==> config.mk <==
export PLATFORM = asap7
export DESIGN_NAME = mem_arbiter
export DESIGN_NICKNAME = d
export VERILOG_FILES = /design/src/rtl/mem_arbiter.sv
export SDC_FILE = /design/constraint.sdc
export NUM_CORES = 1
export LEC_CHECK = 0
export BUFFER_PORTS_ARGS = -buffer_cell BUFx2_ASAP7_75t_R
export CAP_MARGIN = 40
export CORE_ASPECT_RATIO = 0.75
export CORE_MARGIN = 1
export CORE_UTILIZATION = 49
export CORNER = TC
export DETAILED_ROUTE_END_ITERATION = 8
export PLACE_DENSITY = 0.83
export RECOVER_POWER = 50
export SLEW_MARGIN = 20
export SYNTH_ARGS = -nofsm -noshare
export SYNTH_HDL_FRONTEND = slang
export SYNTH_SLANG_ARGS = --single-unit
==> constraint.sdc <==
# times in ps, capacitances in fF
create_clock -name clk -period 390 [get_ports clk]
set_clock_uncertainty 20 [all_clocks]
set_input_delay 0 -clock clk [delete_from_list [all_inputs] [get_ports clk]]
set_output_delay 0 -clock clk [all_outputs]
set_load 2 [all_outputs]
==> src/rtl/mem_arbiter.sv <==
// mem_arbiter: round-robin arbiter that lets NUM_CORES requesters share one
// synchronous-write / combinational-read data memory. Each transaction takes
// IDLE -> ACCESS -> RESP, so at most one completes every three cycles.
module mem_arbiter #(
  parameter int NUM_CORES = 4,
  parameter int ADDR_W    = 16,
  parameter int DATA_W    = 16
) (
  input  logic                        clk,
  input  logic                        reset,
  input  logic [NUM_CORES-1:0]        core_req,
  input  logic [NUM_CORES-1:0]        core_we,
  input  logic [NUM_CORES*ADDR_W-1:0] core_addr,
  input  logic [NUM_CORES*DATA_W-1:0] core_wdata,
  output logic [NUM_CORES-1:0]        core_ack,
  output logic [DATA_W-1:0]           core_rdata,
  output logic                        mem_write,
  output logic                        mem_read,
  output logic [ADDR_W-1:0]           mem_address,
  output logic [DATA_W-1:0]           mem_data_in,
  input  logic [DATA_W-1:0]           mem_data_out
);

  localparam int GW = (NUM_CORES > 1) ? $clog2(NUM_CORES) : 1;
  localparam logic [NUM_CORES-1:0] ONE_HOT0 = NUM_CORES'(1);

  typedef enum logic [1:0] {IDLE, ACCESS, RESP} state_t;

  state_t          state;
  logic [GW-1:0]   last_grant;
  logic [GW-1:0]   winner;
  logic [GW-1:0]   pick;
  logic            pick_valid;
  int unsigned     scan;

  logic [ADDR_W-1:0] addr_arr  [NUM_CORES];
  logic [DATA_W-1:0] wdata_arr [NUM_CORES];

  // Unpack the flattened per-core buses so the winner can be indexed directly.
  for (genvar g = 0; g < NUM_CORES; g++) begin : g_unpack
    assign addr_arr[g]  = core_addr[g*ADDR_W +: ADDR_W];
    assign wdata_arr[g] = core_wdata[g*DATA_W +: DATA_W];
  end

  // Round-robin search starting just after the last granted core, with wrap.
  always_comb begin
    pick       = '0;
    pick_valid = 1'b0;
    scan       = 0;
    for (int unsigned i = 0; i < NUM_CORES; i++) begin
      scan = (32'(last_grant) + 32'd1 + i) % 32'(NUM_CORES);
      if (!pick_valid && core_req[GW'(scan)]) begin
        pick       = GW'(scan);
        pick_valid = 1'b1;
      end
    end
  end

  // Transaction FSM. The memory-port registers double as the latched request:
  // address/data hold after ACCESS, and mem_read marks a read during ACCESS.
  always_ff @(posedge clk or posedge reset) begin
    if (reset) begin
      state       <= IDLE;
      core_ack    <= '0;
      core_rdata  <= '0;
      mem_write   <= 1'b0;
      mem_read    <= 1'b0;
      mem_address <= '0;
      mem_data_in <= '0;
      last_grant  <= GW'(NUM_CORES - 1);
      winner      <= '0;
    end else begin
      case (state)
        IDLE: begin
          core_ack <= '0;
          if (pick_valid) begin
            winner      <= pick;
            mem_address <= addr_arr[pick];
            mem_data_in <= wdata_arr[pick];
            mem_write   <= core_we[pick];
            mem_read    <= ~core_we[pick];
            state       <= ACCESS;
          end
        end
        ACCESS: begin
          if (mem_read) core_rdata <= mem_data_out;
          mem_write <= 1'b0;
          mem_read  <= 1'b0;
          core_ack  <= ONE_HOT0 << winner;
          state     <= RESP;
        end
        RESP: begin
          core_ack   <= '0;
          last_grant <= winner;
          state      <= IDLE;
        end
        default: begin
          core_ack  <= '0;
          mem_write <= 1'b0;
          mem_read  <= 1'b0;
          state     <= IDLE;
        end
      endcase
    end
  end

endmodule
; ---- Yosys cells after proc, flatten, opt, wreduce, memory -nomap -nowiden
; Index checks and enable logic that the tools add are counted.
[op_classes]
n_addsub = 4
n_mul = 0
n_div = 0
order_cmp = 6
n_eq_ne = 3
n_shift = 1
muxes = 31
n_bitwise = 3
reduce_logical = 10
[op_table]
columns = operator, count
row1 = $bmux 16 s2, 2
row2 = $mux 16, 4
row3 = $lt 2x3->1 const B, 5
row4 = $mux 1, 11
row5 = $bmux 1 s2, 5
row6 = $mux 2, 5
row7 = $reduce_and 2->1, 3
row8 = $add 2x1->2 const B, 2
row9 = $add 2x2->2 const B, 2
row10 = $mux 4, 1
row11 = $pmux 1 s2, 2
row12 = $pmux 2 s2, 1
row13 = $shl 1x2->4 const A, 1
row14 = $ge 3x3->1 const B, 1
row15 = $logic_and 1x1->1, 3
row16 = $logic_not 1->1, 3
row17 = $not 2->3, 1
row18 = $eq 2x1->1 const B, 1
row19 = $eq 2x2->1 const B, 1
row20 = $logic_not 2->1, 1
row21 = $ne 2x2->1 const B, 1
row22 = $not 1->1, 2
[word_totals]
register_bits = 60
latch_bits = 0
mem_bits_rw = 0
mem_bits_ro = 0
out_inout_bits = 54
wordCells = 67
n_memories = 0

; ---- Depth between registers and ports, before layout
; Gate-level depths: netlist of the first run.
[depth]
depth_word = 18
ltp_mapped = 9
mapped_depth_nobuf = 8

; ---- Worst setup path after synthesis of the first run
; No wires, ideal clock.
[synth_timing]
path_kind = reg-to-reg
start = register last_grant[1]
end = register mem_address[0]
setup_ps = 20.5
arrival_time_ps = 272.6
required_time_ps = 349.5
slack_ps = 76.9
path_stages_with_launch = 8
path_buffers = 1
synth_period_minus_slack_ps = 313.1
path_cell_list = DFFASRHQNx1 > INVx1 > AND3x1 > OA21x2 > AND3x1 > BUFx3 > OA21x2 > AO221x2
[synth_via]
elab_chain_cells = 17
[synth_rtl]
columns = item, line
row1 = "start, declared", 30  ; logic [GW-1:0] last_grant;
row2 = "start signal, assigned", 70  ; last_grant <= GW'(NUM_CORES - 1);
row3 = "start signal, assigned", 94  ; last_grant <= winner;
row4 = $add 2x1->2 *, 51  ; scan = (32'(last_grant) + 32'd1 + i) % 32'(NUM_CORES);
row5 = branches (longest 16 deep; another with $add 2x1->2), n/a
row6 = "end signal, assigned", 78  ; mem_address <= addr_arr[pick];
row7 = "end, declared", 19  ; output logic [ADDR_W-1:0] mem_address,
; Every way passes the cells marked *. The select of a mux whose other input is x is not followed.
; A chain may end at the register's enable or synchronous reset.

; ---- Worst setup path after layout of the first run
[layout_timing]
start = register last_grant[1]
end = register mem_data_in[11]
[layout_via]
elab_chain_cells = 17
[layout_rtl]
columns = item, line
row1 = $add 2x1->2 *, 51
row2 = branches (longest 16 deep; another with $add 2x1->2), n/a
row3 = "end signal, assigned", 79  ; mem_data_in <= wdata_arr[pick];
row4 = "end, declared", 20  ; output logic [DATA_W-1:0] mem_data_in,
; Marks and branches as above.

==> flow_metrics.py, run 1 <==
metrics = {
    "status": {
        "status": "complete, but fails checks",
        "failed_checks": "negative setup slack",
    },
    "worst_setup_path": {
        "critPathKind": "reg2reg",
        "crit-reg2reg-launch": "last_grant[1]$_DFFE_PP1P_",
        "critPathMaxFanout": 45,
        "worst-r2r-setup-slack_ps": -7,
        "crit_path_end_kind": "register",
        "r2r_end": "mem_data_in[11]$_DFFE_PP0P_",
        "startpoint": "last_grant[1]$_DFFE_PP1P_",
        "critPathLaunchType": "register",
        "slowest_delay_ps": 75,
        "critPathSlowestCell": "DFFASRHQNx1",
        "crit_arrival_ps": 435,
        "required_ps": 428,
        "crit_path_cell_trace": "INVx1 > AND3x1 > AOI21x1 > BUFx4 > AND3x1 > AO21x1 > BUFx2 > AO221x2 > BUFx2",
        "crit_cells": 9,
        "critPathBufInv": 4,
        "r2r.worst_path.cells": 9,
        "critical_path.top_delay_family": "buffers and inverters",
    },
    "clock_tree": {
        "cts_tree": "built",
        "insertion_delay_ps": 62,
        "clock-sinks": 60,
        "root_buffer": "BUFx4",
        "cts_max_level": 3,
        "clk_pin_slew_worst_paths_ps": 20,
        "cts.path.max_buffers": 2,
        "cts_buffers": 9,
    },
    "yosys": {
        "synth_top_area_cell": "DFFASRHQNx1",
        "synth_top_area_frac": 0.401,
        "yosys.cell_count.top_type": "OA21x2",
        "yosysSeqAreaShare": 0.401,
        "synthTopCellsByCount": "OA21x2, AND3x1, INVx1",
        "netlist_area_um2": 56.8,
        "ys.flop_type": "DFFASRHQNx1",
        "synth-seq-cells": 60,
        "yosys_warnings": 1,
        "ys_top_cells_by_area": "DFFASRHQNx1, OA21x2, AND3x1",
        "async_flop_share": 1.00,
        "avgSynthCellArea_um2": 0.129,
        "synth.distinct_cells": 25,
        "syn_inst": 439,
    },
    "route": {
        "drtIter0Drc": 190,
        "via_per_inst": 6.81,
        "postRouteAntennaNets": 0,
        "totalWireLength_um": 2260,
        "wire_per_inst_um": 2.18,
        "drc": 0,
        "vias": 7071,
        "drt-pass1-iter-count": 4,
    },
    "sta": {
        "max-slew-margin-rel": 0.473,
        "tns_ps": -21.8,
        "fmax_mhz": 2520,
        "finalHoldViolCount": 0,
        "fin_crit_sh": 1.02,
        "setup_viol": 8,
        "whs_ps": 6.09,
        "final_max_slew_viol_count": 0,
        "fin_ws_ps": -6.86,
        "worst_pin_slew_ps": 169,
        "fin_crit_ps": 397,
    },
    "grt": {
        "grt_max_degree": 46,
        "grt-ovfl-total": 0,
        "grt_first_pass_wirelength_um": 2830,
        "grt_pass1_vias": 6014,
        "grt.total_usage": 0.136,
    },
    "pwr": {
        "power_mw": 1.43,
        "p_leak_nw": 74.1,
        "p_per_area_mw_per_mm2": 14800,
        "max-vdd-ir-drop_uv": 4940,
    },
    "placed_design": {
        "io_buffers": 207,
        "gp_congestion": 0.555,
        "placed_area_um2": 74.4,
        "hpwlAfterDp_um": 1200,
    },
    "min_path": {
        "holdPathStages": 6,
        "worstHoldStart": "core_wdata[33]",
        "min_to": "mem_data_in[1]$_DFFE_PP0P_",
        "worstHoldPathType": "in2reg",
    },
    "floorplanning": {
        "start_util": 0.500,
        "fp-row-count": 34,
        "die_area_um2": 163,
        "core_um2": 114,
        "io_pins": 208,
        "dieHeight_um": 11.3,
        "die-width_um": 14.4,
    },
    "finish": {
        "fin_nets": 1120,
        "synthToLayoutAreaGrowth_pct": 69.8,
        "antenna_cells": 0,
        "final_cell_area_um2": 96.4,
        "drive_above_1_share": 0.633,
    },
    "flow_run": {
        "cap_viol_max_count": 0,
    },
}
[where the power goes]
part	total (mW)	internal [mW]	switching, mW
clock	0.148	0.0846	0.0637
sequential	0.367	0.306	0.0605
combinational	0.914	0.489	0.425
total	1.43	0.880	0.549
[timing repair]
item | CTS | global route
hold buffers | 154 | 123
endpoints found under the hold margin | 91 | 50
setup buffers | 0 | 0
resized for setup | 0 | 1
setup endpoints to repair | 0 | 1
[through the flow]
stage | setup slack, ps | util | std cells
6_report | -6.86 | 0.849 | 1038
3_3_place_gp | 49.1 | 0.655 | 746
3_5_place_dp | 39.0 | 0.655 | 746
5_1_grt | -10.5 | 0.849 | 1038
2_1_floorplan | 76.9 | - | 498
4_1_cts | 15.3 | 0.770 | 915
[worst min-delay path, delay by kind of cell]
kind                   cells  cell delay (ps)
AND/OR/NAND/NOR            1               14
AO/OA/AOI/OAI              2               39
buffers and inverters      3               50
[cell usage in the layout, fill, tap and decap left out]
cell,count
INVx1,61
BUFx2,487
AND3x1,69
AND2x4,2
NAND2x1,19
AO21x1,36
BUFx10,2
NAND2x2,1
BUFx3,8
TIEHIx1,60
OR3x1,2
NOR2x1,11
AO221x2,4
BUFx4,10
INVx3,1
BUFx6f,1
AND2x2,5
AO21x2,1
OR2x2,3
OA211x2,4
OA31x2,1
OAI21x1,4
AOI21x1,3
DFFASRHQNx1,60
AO221x1,29
OA21x2,82
BUFx8,2
OR4x1,2
[cell families after synthesis]
family | after synthesis | synth area share
buffers and inverters | 100 | 0.102
AO/OA/AOI/OAI | 164 | 0.317
AND/OR/NAND/NOR | 114 | 0.179
other | 1 | 0.000771
flip-flops | 60 | 0.401
[state kept, by name (all words and copies together) (netlist names)]
name         cells
mem_data_in     16
core_ack         4
mem_address     16
mem_read         1
mem_write        1
state            2
core_rdata      16
winner           2
last_grant       2
[per-layer routing]
| layer | up-vias | global-route usage | wire length [um] | share of wire |
|---|---|---|---|---|
| M1 | 2522 | - | - | - |
| M2 | 3553 | 0.269 | 580 | 0.26 |
| M3 | 804 | 0.281 | 1180 | 0.52 |
| M4 | 190 | 0.0624 | 329 | 0.15 |
| M5 | 2 | 0.0579 | 175 | 0.077 |
| M6 | 0 | 0 | 0 | 0 |
| M7 | - | 0 | 0 | 0 |
[worst max-delay path by stage]
stage                                  end
5_1_grt         mem_data_in[8]$_DFFE_PP0P_
3_3_place_gp    mem_address[0]$_DFFE_PP0P_
3_5_place_dp    mem_address[0]$_DFFE_PP0P_
4_1_cts        mem_data_in[11]$_DFFE_PP0P_
6_report       mem_data_in[11]$_DFFE_PP0P_
2_1_floorplan   mem_address[0]$_DFFE_PP0P_
[cell type report]
type / instances / area [um2]
inverters: 62 / 2.74
well taps: 68 / 1.98
multi-input cells: 278 / 28.2
clock buffers: 15 / 1.82
repair buffers: 495 / 36.3
flip-flops and latches: 60 / 22.7
tie cells: 60 / 2.62
fillers: 427 / 17.1
Note: power is estimated with default switching activity, not from simulation.
==> run 2: changes to the inputs <==
Settings changed: CORE_UTILIZATION 49 to 53, HOLD_SLACK_MARGIN set to 6.0, PLACE_DENSITY 0.83 to 0.88.
Clock period 390 ps to 460 ps, I/O delays scaled along.
==> run 2 against run 1 <==
Effect of this change:
- the run now ends clean
- count of clock-buffer cells in the layout is the same
- flip-flop and latch count is the same
- sequential power shrank 14%
- die area shrank 6.4%
- clock power shrank 10%
- final cell count shrank 1.1%
- critical path depth grew 1
- utilization grew 8.5 points
- power shrank 11%
- combinational power shrank 11%
- global-route usage grew 2.7 points
- largest cell class unchanged
- largest power group unchanged
==> flow_metrics.py, run 2 (synthesis results as in run 1) <==
metrics = {
    "worst_setup_path": {
        "r2r.worst_path.cells": 10,
        "critPathLaunchType": "register",
        "crit_arrival_ps": 459,
        "critPathMaxFanout": 50,
        "crit_path_end_kind": "register",
        "worst-r2r-setup-slack_ps": 27,
        "crit-reg2reg-launch": "last_grant[1]$_DFFE_PP1P_",
        "required_ps": 487,
        "r2r_end": "mem_address[7]$_DFFE_PP0P_",
        "critPathKind": "reg2reg",
    },
    "min_path": {
        "min_to": "mem_data_in[10]$_DFFE_PP0P_",
        "worstHoldPathType": "in2reg",
        "worstHoldStart": "core_wdata[42]",
        "holdPathStages": 6,
    },
    "clock_tree": {
        "cts_max_level": 3,
        "clk_pin_slew_worst_paths_ps": 23,
        "cts_tree": "built",
        "post-cts-setup-buffer-count": 0,
        "root_buffer": "BUFx4",
        "cts.path.max_buffers": 2,
        "clock-sinks": 60,
        "insertion_delay_ps": 63,
        "cts_buffers": 9,
    },
    "floorplanning": {
        "fp-row-count": 32,
        "die_area_um2": 153,
        "core_um2": 103,
        "dieHeight_um": 11.0,
        "die-width_um": 13.9,
        "start_util": 0.553,
        "io_pins": 208,
    },
    "route": {
        "via_per_inst": 7.43,
        "postRouteAntennaNets": 0,
        "drtIter0Drc": 283,
        "totalWireLength_um": 2690,
        "drc": 0,
        "drt-pass1-iter-count": 4,
        "vias": 7626,
        "wire_per_inst_um": 2.62,
    },
    "sta": {
        "fmax_mhz": 2310,
        "rsz0062_at_grt": "false",
        "fin_crit_ps": 433,
        "worst_pin_slew_ps": 168,
        "fin_crit_sh": 0.940,
        "tns_ps": 0,
        "final_max_slew_viol_count": 0,
        "setup_viol": 0,
        "max-slew-margin-rel": 0.474,
        "fin_ws_ps": 27.5,
        "finalHoldViolCount": 0,
    },
    "grt": {
        "grt_pass1_vias": 5992,
        "grt_max_degree": 51,
        "grt_first_pass_wirelength_um": 3130,
        "grt.total_usage": 0.163,
        "grt-ovfl-total": 0,
    },
    "finish": {
        "synthToLayoutAreaGrowth_pct": 69.0,
        "layout_common_cells": "BUFx2, OA21x2, AND3x1",
        "drive_above_1_share": 0.630,
        "fin_util": 0.935,
        "final.fill_count": 239,
        "reg_top3": "core_rdata x16, mem_address x16, mem_data_in x16",
        "instances_no_fill": 1027,
        "fin_nets": 1113,
        "multi_input_area_um2": 28.2,
        "register_area_um2": 22.7,
        "antenna_cells": 0,
        "mostFrequentLayoutCell": "BUFx2",
    },
    "placed_design": {
        "hpwlAfterDp_um": 1230,
        "io_buffers": 207,
        "gp_congestion": 0.590,
        "place_inst": 742,
        "pre_cts_slack_ps": 99.3,
    },
    "pwr": {
        "max-vdd-ir-drop_uv": 5160,
        "p_leak_nw": 74.4,
        "p_per_area_mw_per_mm2": 13200,
        "power_mw": 1.27,
    },
    "flow_run": {
        "cap_viol_max_count": 0,
    },
    "status": {
        "status": "finished clean",
    },
}
[run 2: changes by cell type in the layout (fill, tap and decap cells not counted)]
cell,change
BUFx2,-7
BUFx4,-1
BUFx6f,+3
BUFx3,-2
[run 2: stage by stage]
stage | cell area [um2] | hold WS (ps)
global route | 95.9 | 3.72
detailed placement | 74.4 | 7.30
finish | 95.9 | 5.00
global placement | 74.2 | 7.19
floorplan | 59.3 | -9.33
CTS | 87.3 | -36.1
[run 2: cell type report]
type                    count  share of cell area
clock buffers              15              0.0190
repair buffers            488               0.375
inverters                  62              0.0286
flip-flops and latches     60               0.237
tie cells                  60              0.0274
multi-input cells         278               0.294
well taps                  64              0.0195
[run 2: how the worst max path moves through the flow]
| stage | start | endpoint | cells past startpoint |
|---|---|---|---|
| 2_1_floorplan | last_grant[1]$_DFFE_PP1P_ | mem_address[0]$_DFFE_PP0P_ | 7 |
| 3_3_place_gp | last_grant[1]$_DFFE_PP1P_ | mem_data_in[4]$_DFFE_PP0P_ | 7 |
| 3_5_place_dp | last_grant[1]$_DFFE_PP1P_ | mem_address[0]$_DFFE_PP0P_ | 7 |
| 4_1_cts | last_grant[1]$_DFFE_PP1P_ | mem_address[0]$_DFFE_PP0P_ | 9 |
| 5_1_grt | last_grant[1]$_DFFE_PP1P_ | mem_address[7]$_DFFE_PP0P_ | 10 |
| 6_report | last_grant[1]$_DFFE_PP1P_ | mem_address[7]$_DFFE_PP0P_ | 10 |
[run 2: worst max-delay path: stages (launching register included)]
cell	delay, ps
DFFASRHQNx1	75
INVx1	30
AO21x1	33
AOI21x1	58
BUFx6f	49
AND3x1	34
OA21x2	22
BUFx2	17
AO221x1	18
BUFx2	19
BUFx2	17
[run 2: where the power goes]
group | total (mW) | internal (mW) | switching, mW
registers | 0.316 | 0.260 | 0.0568
logic | 0.818 | 0.429 | 0.389
clock network | 0.133 | 0.0718 | 0.0610
total | 1.27 | 0.760 | 0.507
[run 2: routing by layer]
layer,global-route usage,up-vias,wire length (um)
M7,0,-,0
M6,0,0,1
M5,0.0666,2,228
M4,0.0779,248,551
M3,0.340,1219,1310
M2,0.313,3649,605
M1,-,2508,-
[run 2: what timing repair did]
item	in CTS	in global routing
resized for setup	0	0
hold buffers	152	118
endpoints found under the hold margin	75	51
==> run 3: changes to the inputs <==
Settings changed: CORE_UTILIZATION 53 to 54, CTS_BUF_LIST set to BUFx4_ASAP7_75t_R, PLACE_DENSITY 0.88 to 0.9.
==> run 3 against run 2 <==
Effect of this change:
- combinational power up 0.7%
- first-iteration DRC count down 20%
- worst hold slack better by 2.7 ps
- fmax up 4.3%
- sequential share of layout area about the same
- final area about the same
- via count up 1.4%
- largest power group unchanged
- power down 1.7%
- register-to-register slack better by 18 ps
- die area down 1.5%
- highest routed layer unchanged
- utilization up 0.77 points
==> flow_metrics.py, run 3 (synthesis results as in run 1) <==
metrics = {
    "status": {
        "status": "finished clean",
    },
    "sta": {
        "setup_viol": 0,
        "max-slew-margin-rel": 0.430,
        "rsz0062_at_grt": "false",
        "fin_crit_sh": 0.902,
        "finalHoldViolCount": 0,
        "fin_ws_ps": 45.2,
        "tns_ps": 0,
        "worst_pin_slew_ps": 183,
        "final_max_slew_viol_count": 0,
        "fin_crit_ps": 415,
        "fmax_mhz": 2410,
    },
    "finish": {
        "synthToLayoutAreaGrowth_pct": 68.8,
        "layout_common_cells": "BUFx2, OA21x2, AND3x1",
        "reg_top3": "core_rdata x16, mem_address x16, mem_data_in x16",
        "antenna_cells": 0,
        "drive_above_1_share": 0.633,
        "mostFrequentLayoutCell": "BUFx2",
        "final.fill_count": 242,
        "fin_nets": 1120,
    },
    "floorplanning": {
        "die-width_um": 13.8,
        "start_util": 0.558,
        "dieHeight_um": 10.9,
        "io_pins": 208,
        "fp-row-count": 32,
        "die_area_um2": 151,
        "core_um2": 102,
    },
    "pwr": {
        "pwr-share-seq": 0.253,
        "comb_power_share": 0.661,
        "switching_power_mw": 0.513,
        "p_leak_nw": 73.8,
        "p_int_mw": 0.732,
        "p_sw_frac": 0.412,
        "max-vdd-ir-drop_uv": 5530,
        "clockPowerShare": 0.085,
        "p_per_area_mw_per_mm2": 13000,
    },
    "grt": {
        "grt_pass1_vias": 6044,
        "grt-ovfl-total": 0,
        "grt.total_usage": 0.163,
        "grt_first_pass_wirelength_um": 3120,
        "grt_max_degree": 38,
    },
    "worst_setup_path": {
        "r2r_end": "mem_address[12]$_DFFE_PP0P_",
        "worst-r2r-setup-slack_ps": 45,
        "crit-reg2reg-launch": "last_grant[1]$_DFFE_PP1P_",
        "required_ps": 486,
        "critPathSlowestCell": "DFFASRHQNx1",
        "crit_path_cell_trace": "INVx1 > AND3x1 > OA21x2 > AND3x1 > BUFx3 > OA21x2 > BUFx2 > AO221x1 > BUFx2 > BUFx2",
        "slowest_delay_ps": 76,
        "critPathLaunchType": "register",
        "critPathKind": "reg2reg",
        "critPathBufInv": 5,
        "critical_path.top_delay_family": "buffers and inverters",
        "critPathMaxFanout": 24,
        "crit_path_end_kind": "register",
        "crit_top_cell": "BUFx2",
        "crit_arrival_ps": 441,
        "r2r.worst_path.cells": 10,
    },
    "placed_design": {
        "hpwlAfterDp_um": 1220,
        "gp_congestion": 0.626,
        "pre_cts_slack_ps": 111,
        "io_buffers": 207,
    },
    "route": {
        "totalWireLength_um": 2710,
        "drc": 0,
        "drtIter0Drc": 227,
        "drt-pass1-iter-count": 6,
        "via_per_inst": 7.47,
        "postRouteAntennaNets": 0,
        "wire_per_inst_um": 2.61,
        "vias": 7735,
    },
    "clock_tree": {
        "insertion_delay_ps": 62,
        "root_buffer": "BUFx4",
        "clock-sinks": 60,
        "post-cts-setup-buffer-count": 0,
        "cts_max_level": 3,
        "cts_resized": 0,
        "cts.path.max_buffers": 2,
        "cts_tree": "built",
        "clk_pin_slew_worst_paths_ps": 24,
        "cts_buffers": 9,
    },
    "min_path": {
        "min_to": "core_rdata[12]$_DFFE_PP0P_",
        "worstHoldStart": "mem_data_out[12]",
        "holdPathStages": 6,
        "worstHoldPathType": "in2reg",
    },
    "flow_run": {
        "cap_viol_max_count": 0,
    },
}
-- run 3: repair_timing --
item                                    in CTS  in global routing
hold buffers                               154                123
endpoints found under the hold margin       90                 51
endpoints found under the setup margin       0                  0
-- run 3: layer usage --
layer  routed length [um]  track usage
M7                      0            0
M6                      1            0
M5                    215       0.0672
M4                    539       0.0710
M3                   1320        0.343
M2                    630        0.318
-- run 3: final cells by class --
class / instances / area (um2) / area share
tap: 64 / 1.87 / 0.0195
timing repair buffer: 495 / 36.3 / 0.379
clock buffer: 10 / 1.02 / 0.0106
inverter: 62 / 2.74 / 0.0286
tie: 60 / 2.62 / 0.0274
sequential: 60 / 22.7 / 0.237
multi-input combinational: 278 / 28.2 / 0.294
clock inverter: 6 / 0.379 / 0.00396
-- run 3: worst max-delay path by stage --
stage | startpoint | to | slack (ps) | cells after the start
final | last_grant[1]$_DFFE_PP1P_ | mem_address[12]$_DFFE_PP0P_ | 45 | 10
after global routing | last_grant[1]$_DFFE_PP1P_ | mem_address[8]$_DFFE_PP0P_ | 39 | 10
after CTS | last_grant[1]$_DFFE_PP1P_ | mem_address[14]$_DFFE_PP0P_ | 81 | 8
after detailed placement | last_grant[1]$_DFFE_PP1P_ | mem_data_in[13]$_DFFE_PP0P_ | 111 | 6
after global placement | last_grant[1]$_DFFE_PP1P_ | mem_address[0]$_DFFE_PP0P_ | 119 | 7
after floorplan | last_grant[1]$_DFFE_PP1P_ | mem_address[0]$_DFFE_PP0P_ | 147 | 7
-- run 3: tightest hold or removal path, stage by stage --
cell and delay, ps:
BUFx2 15, BUFx2 17, BUFx2 18, BUFx2 18, OA21x2 23, BUFx2 18
-- run 3: metrics by stage --
step | cell area (um2) | power [mW] | hold slack, ps | cells | utilization
2_1_floorplan | 59.3 | 0.773 | -9.33 | 498 | -
3_3_place_gp | 74.3 | 0.882 | 7.23 | 742 | 0.730
3_5_place_dp | 74.3 | 0.893 | 7.26 | 742 | 0.730
4_1_cts | 86.9 | 1.10 | -36.4 | 912 | 0.854
5_1_grt | 95.8 | 1.26 | 7.07 | 1035 | 0.942
6_report | 95.8 | 1.25 | 7.72 | 1035 | 0.942
-- run 3: power by group through the flow --
stage / combinational, mW / clock [mW] / sequential, mW
floorplan: 0.475 / 0 / 0.298
global placement: 0.573 / 0 / 0.309
detailed placement: 0.583 / 0 / 0.310
CTS: 0.697 / 0.101 / 0.307
global route: 0.838 / 0.109 / 0.317
finish: 0.824 / 0.106 / 0.316
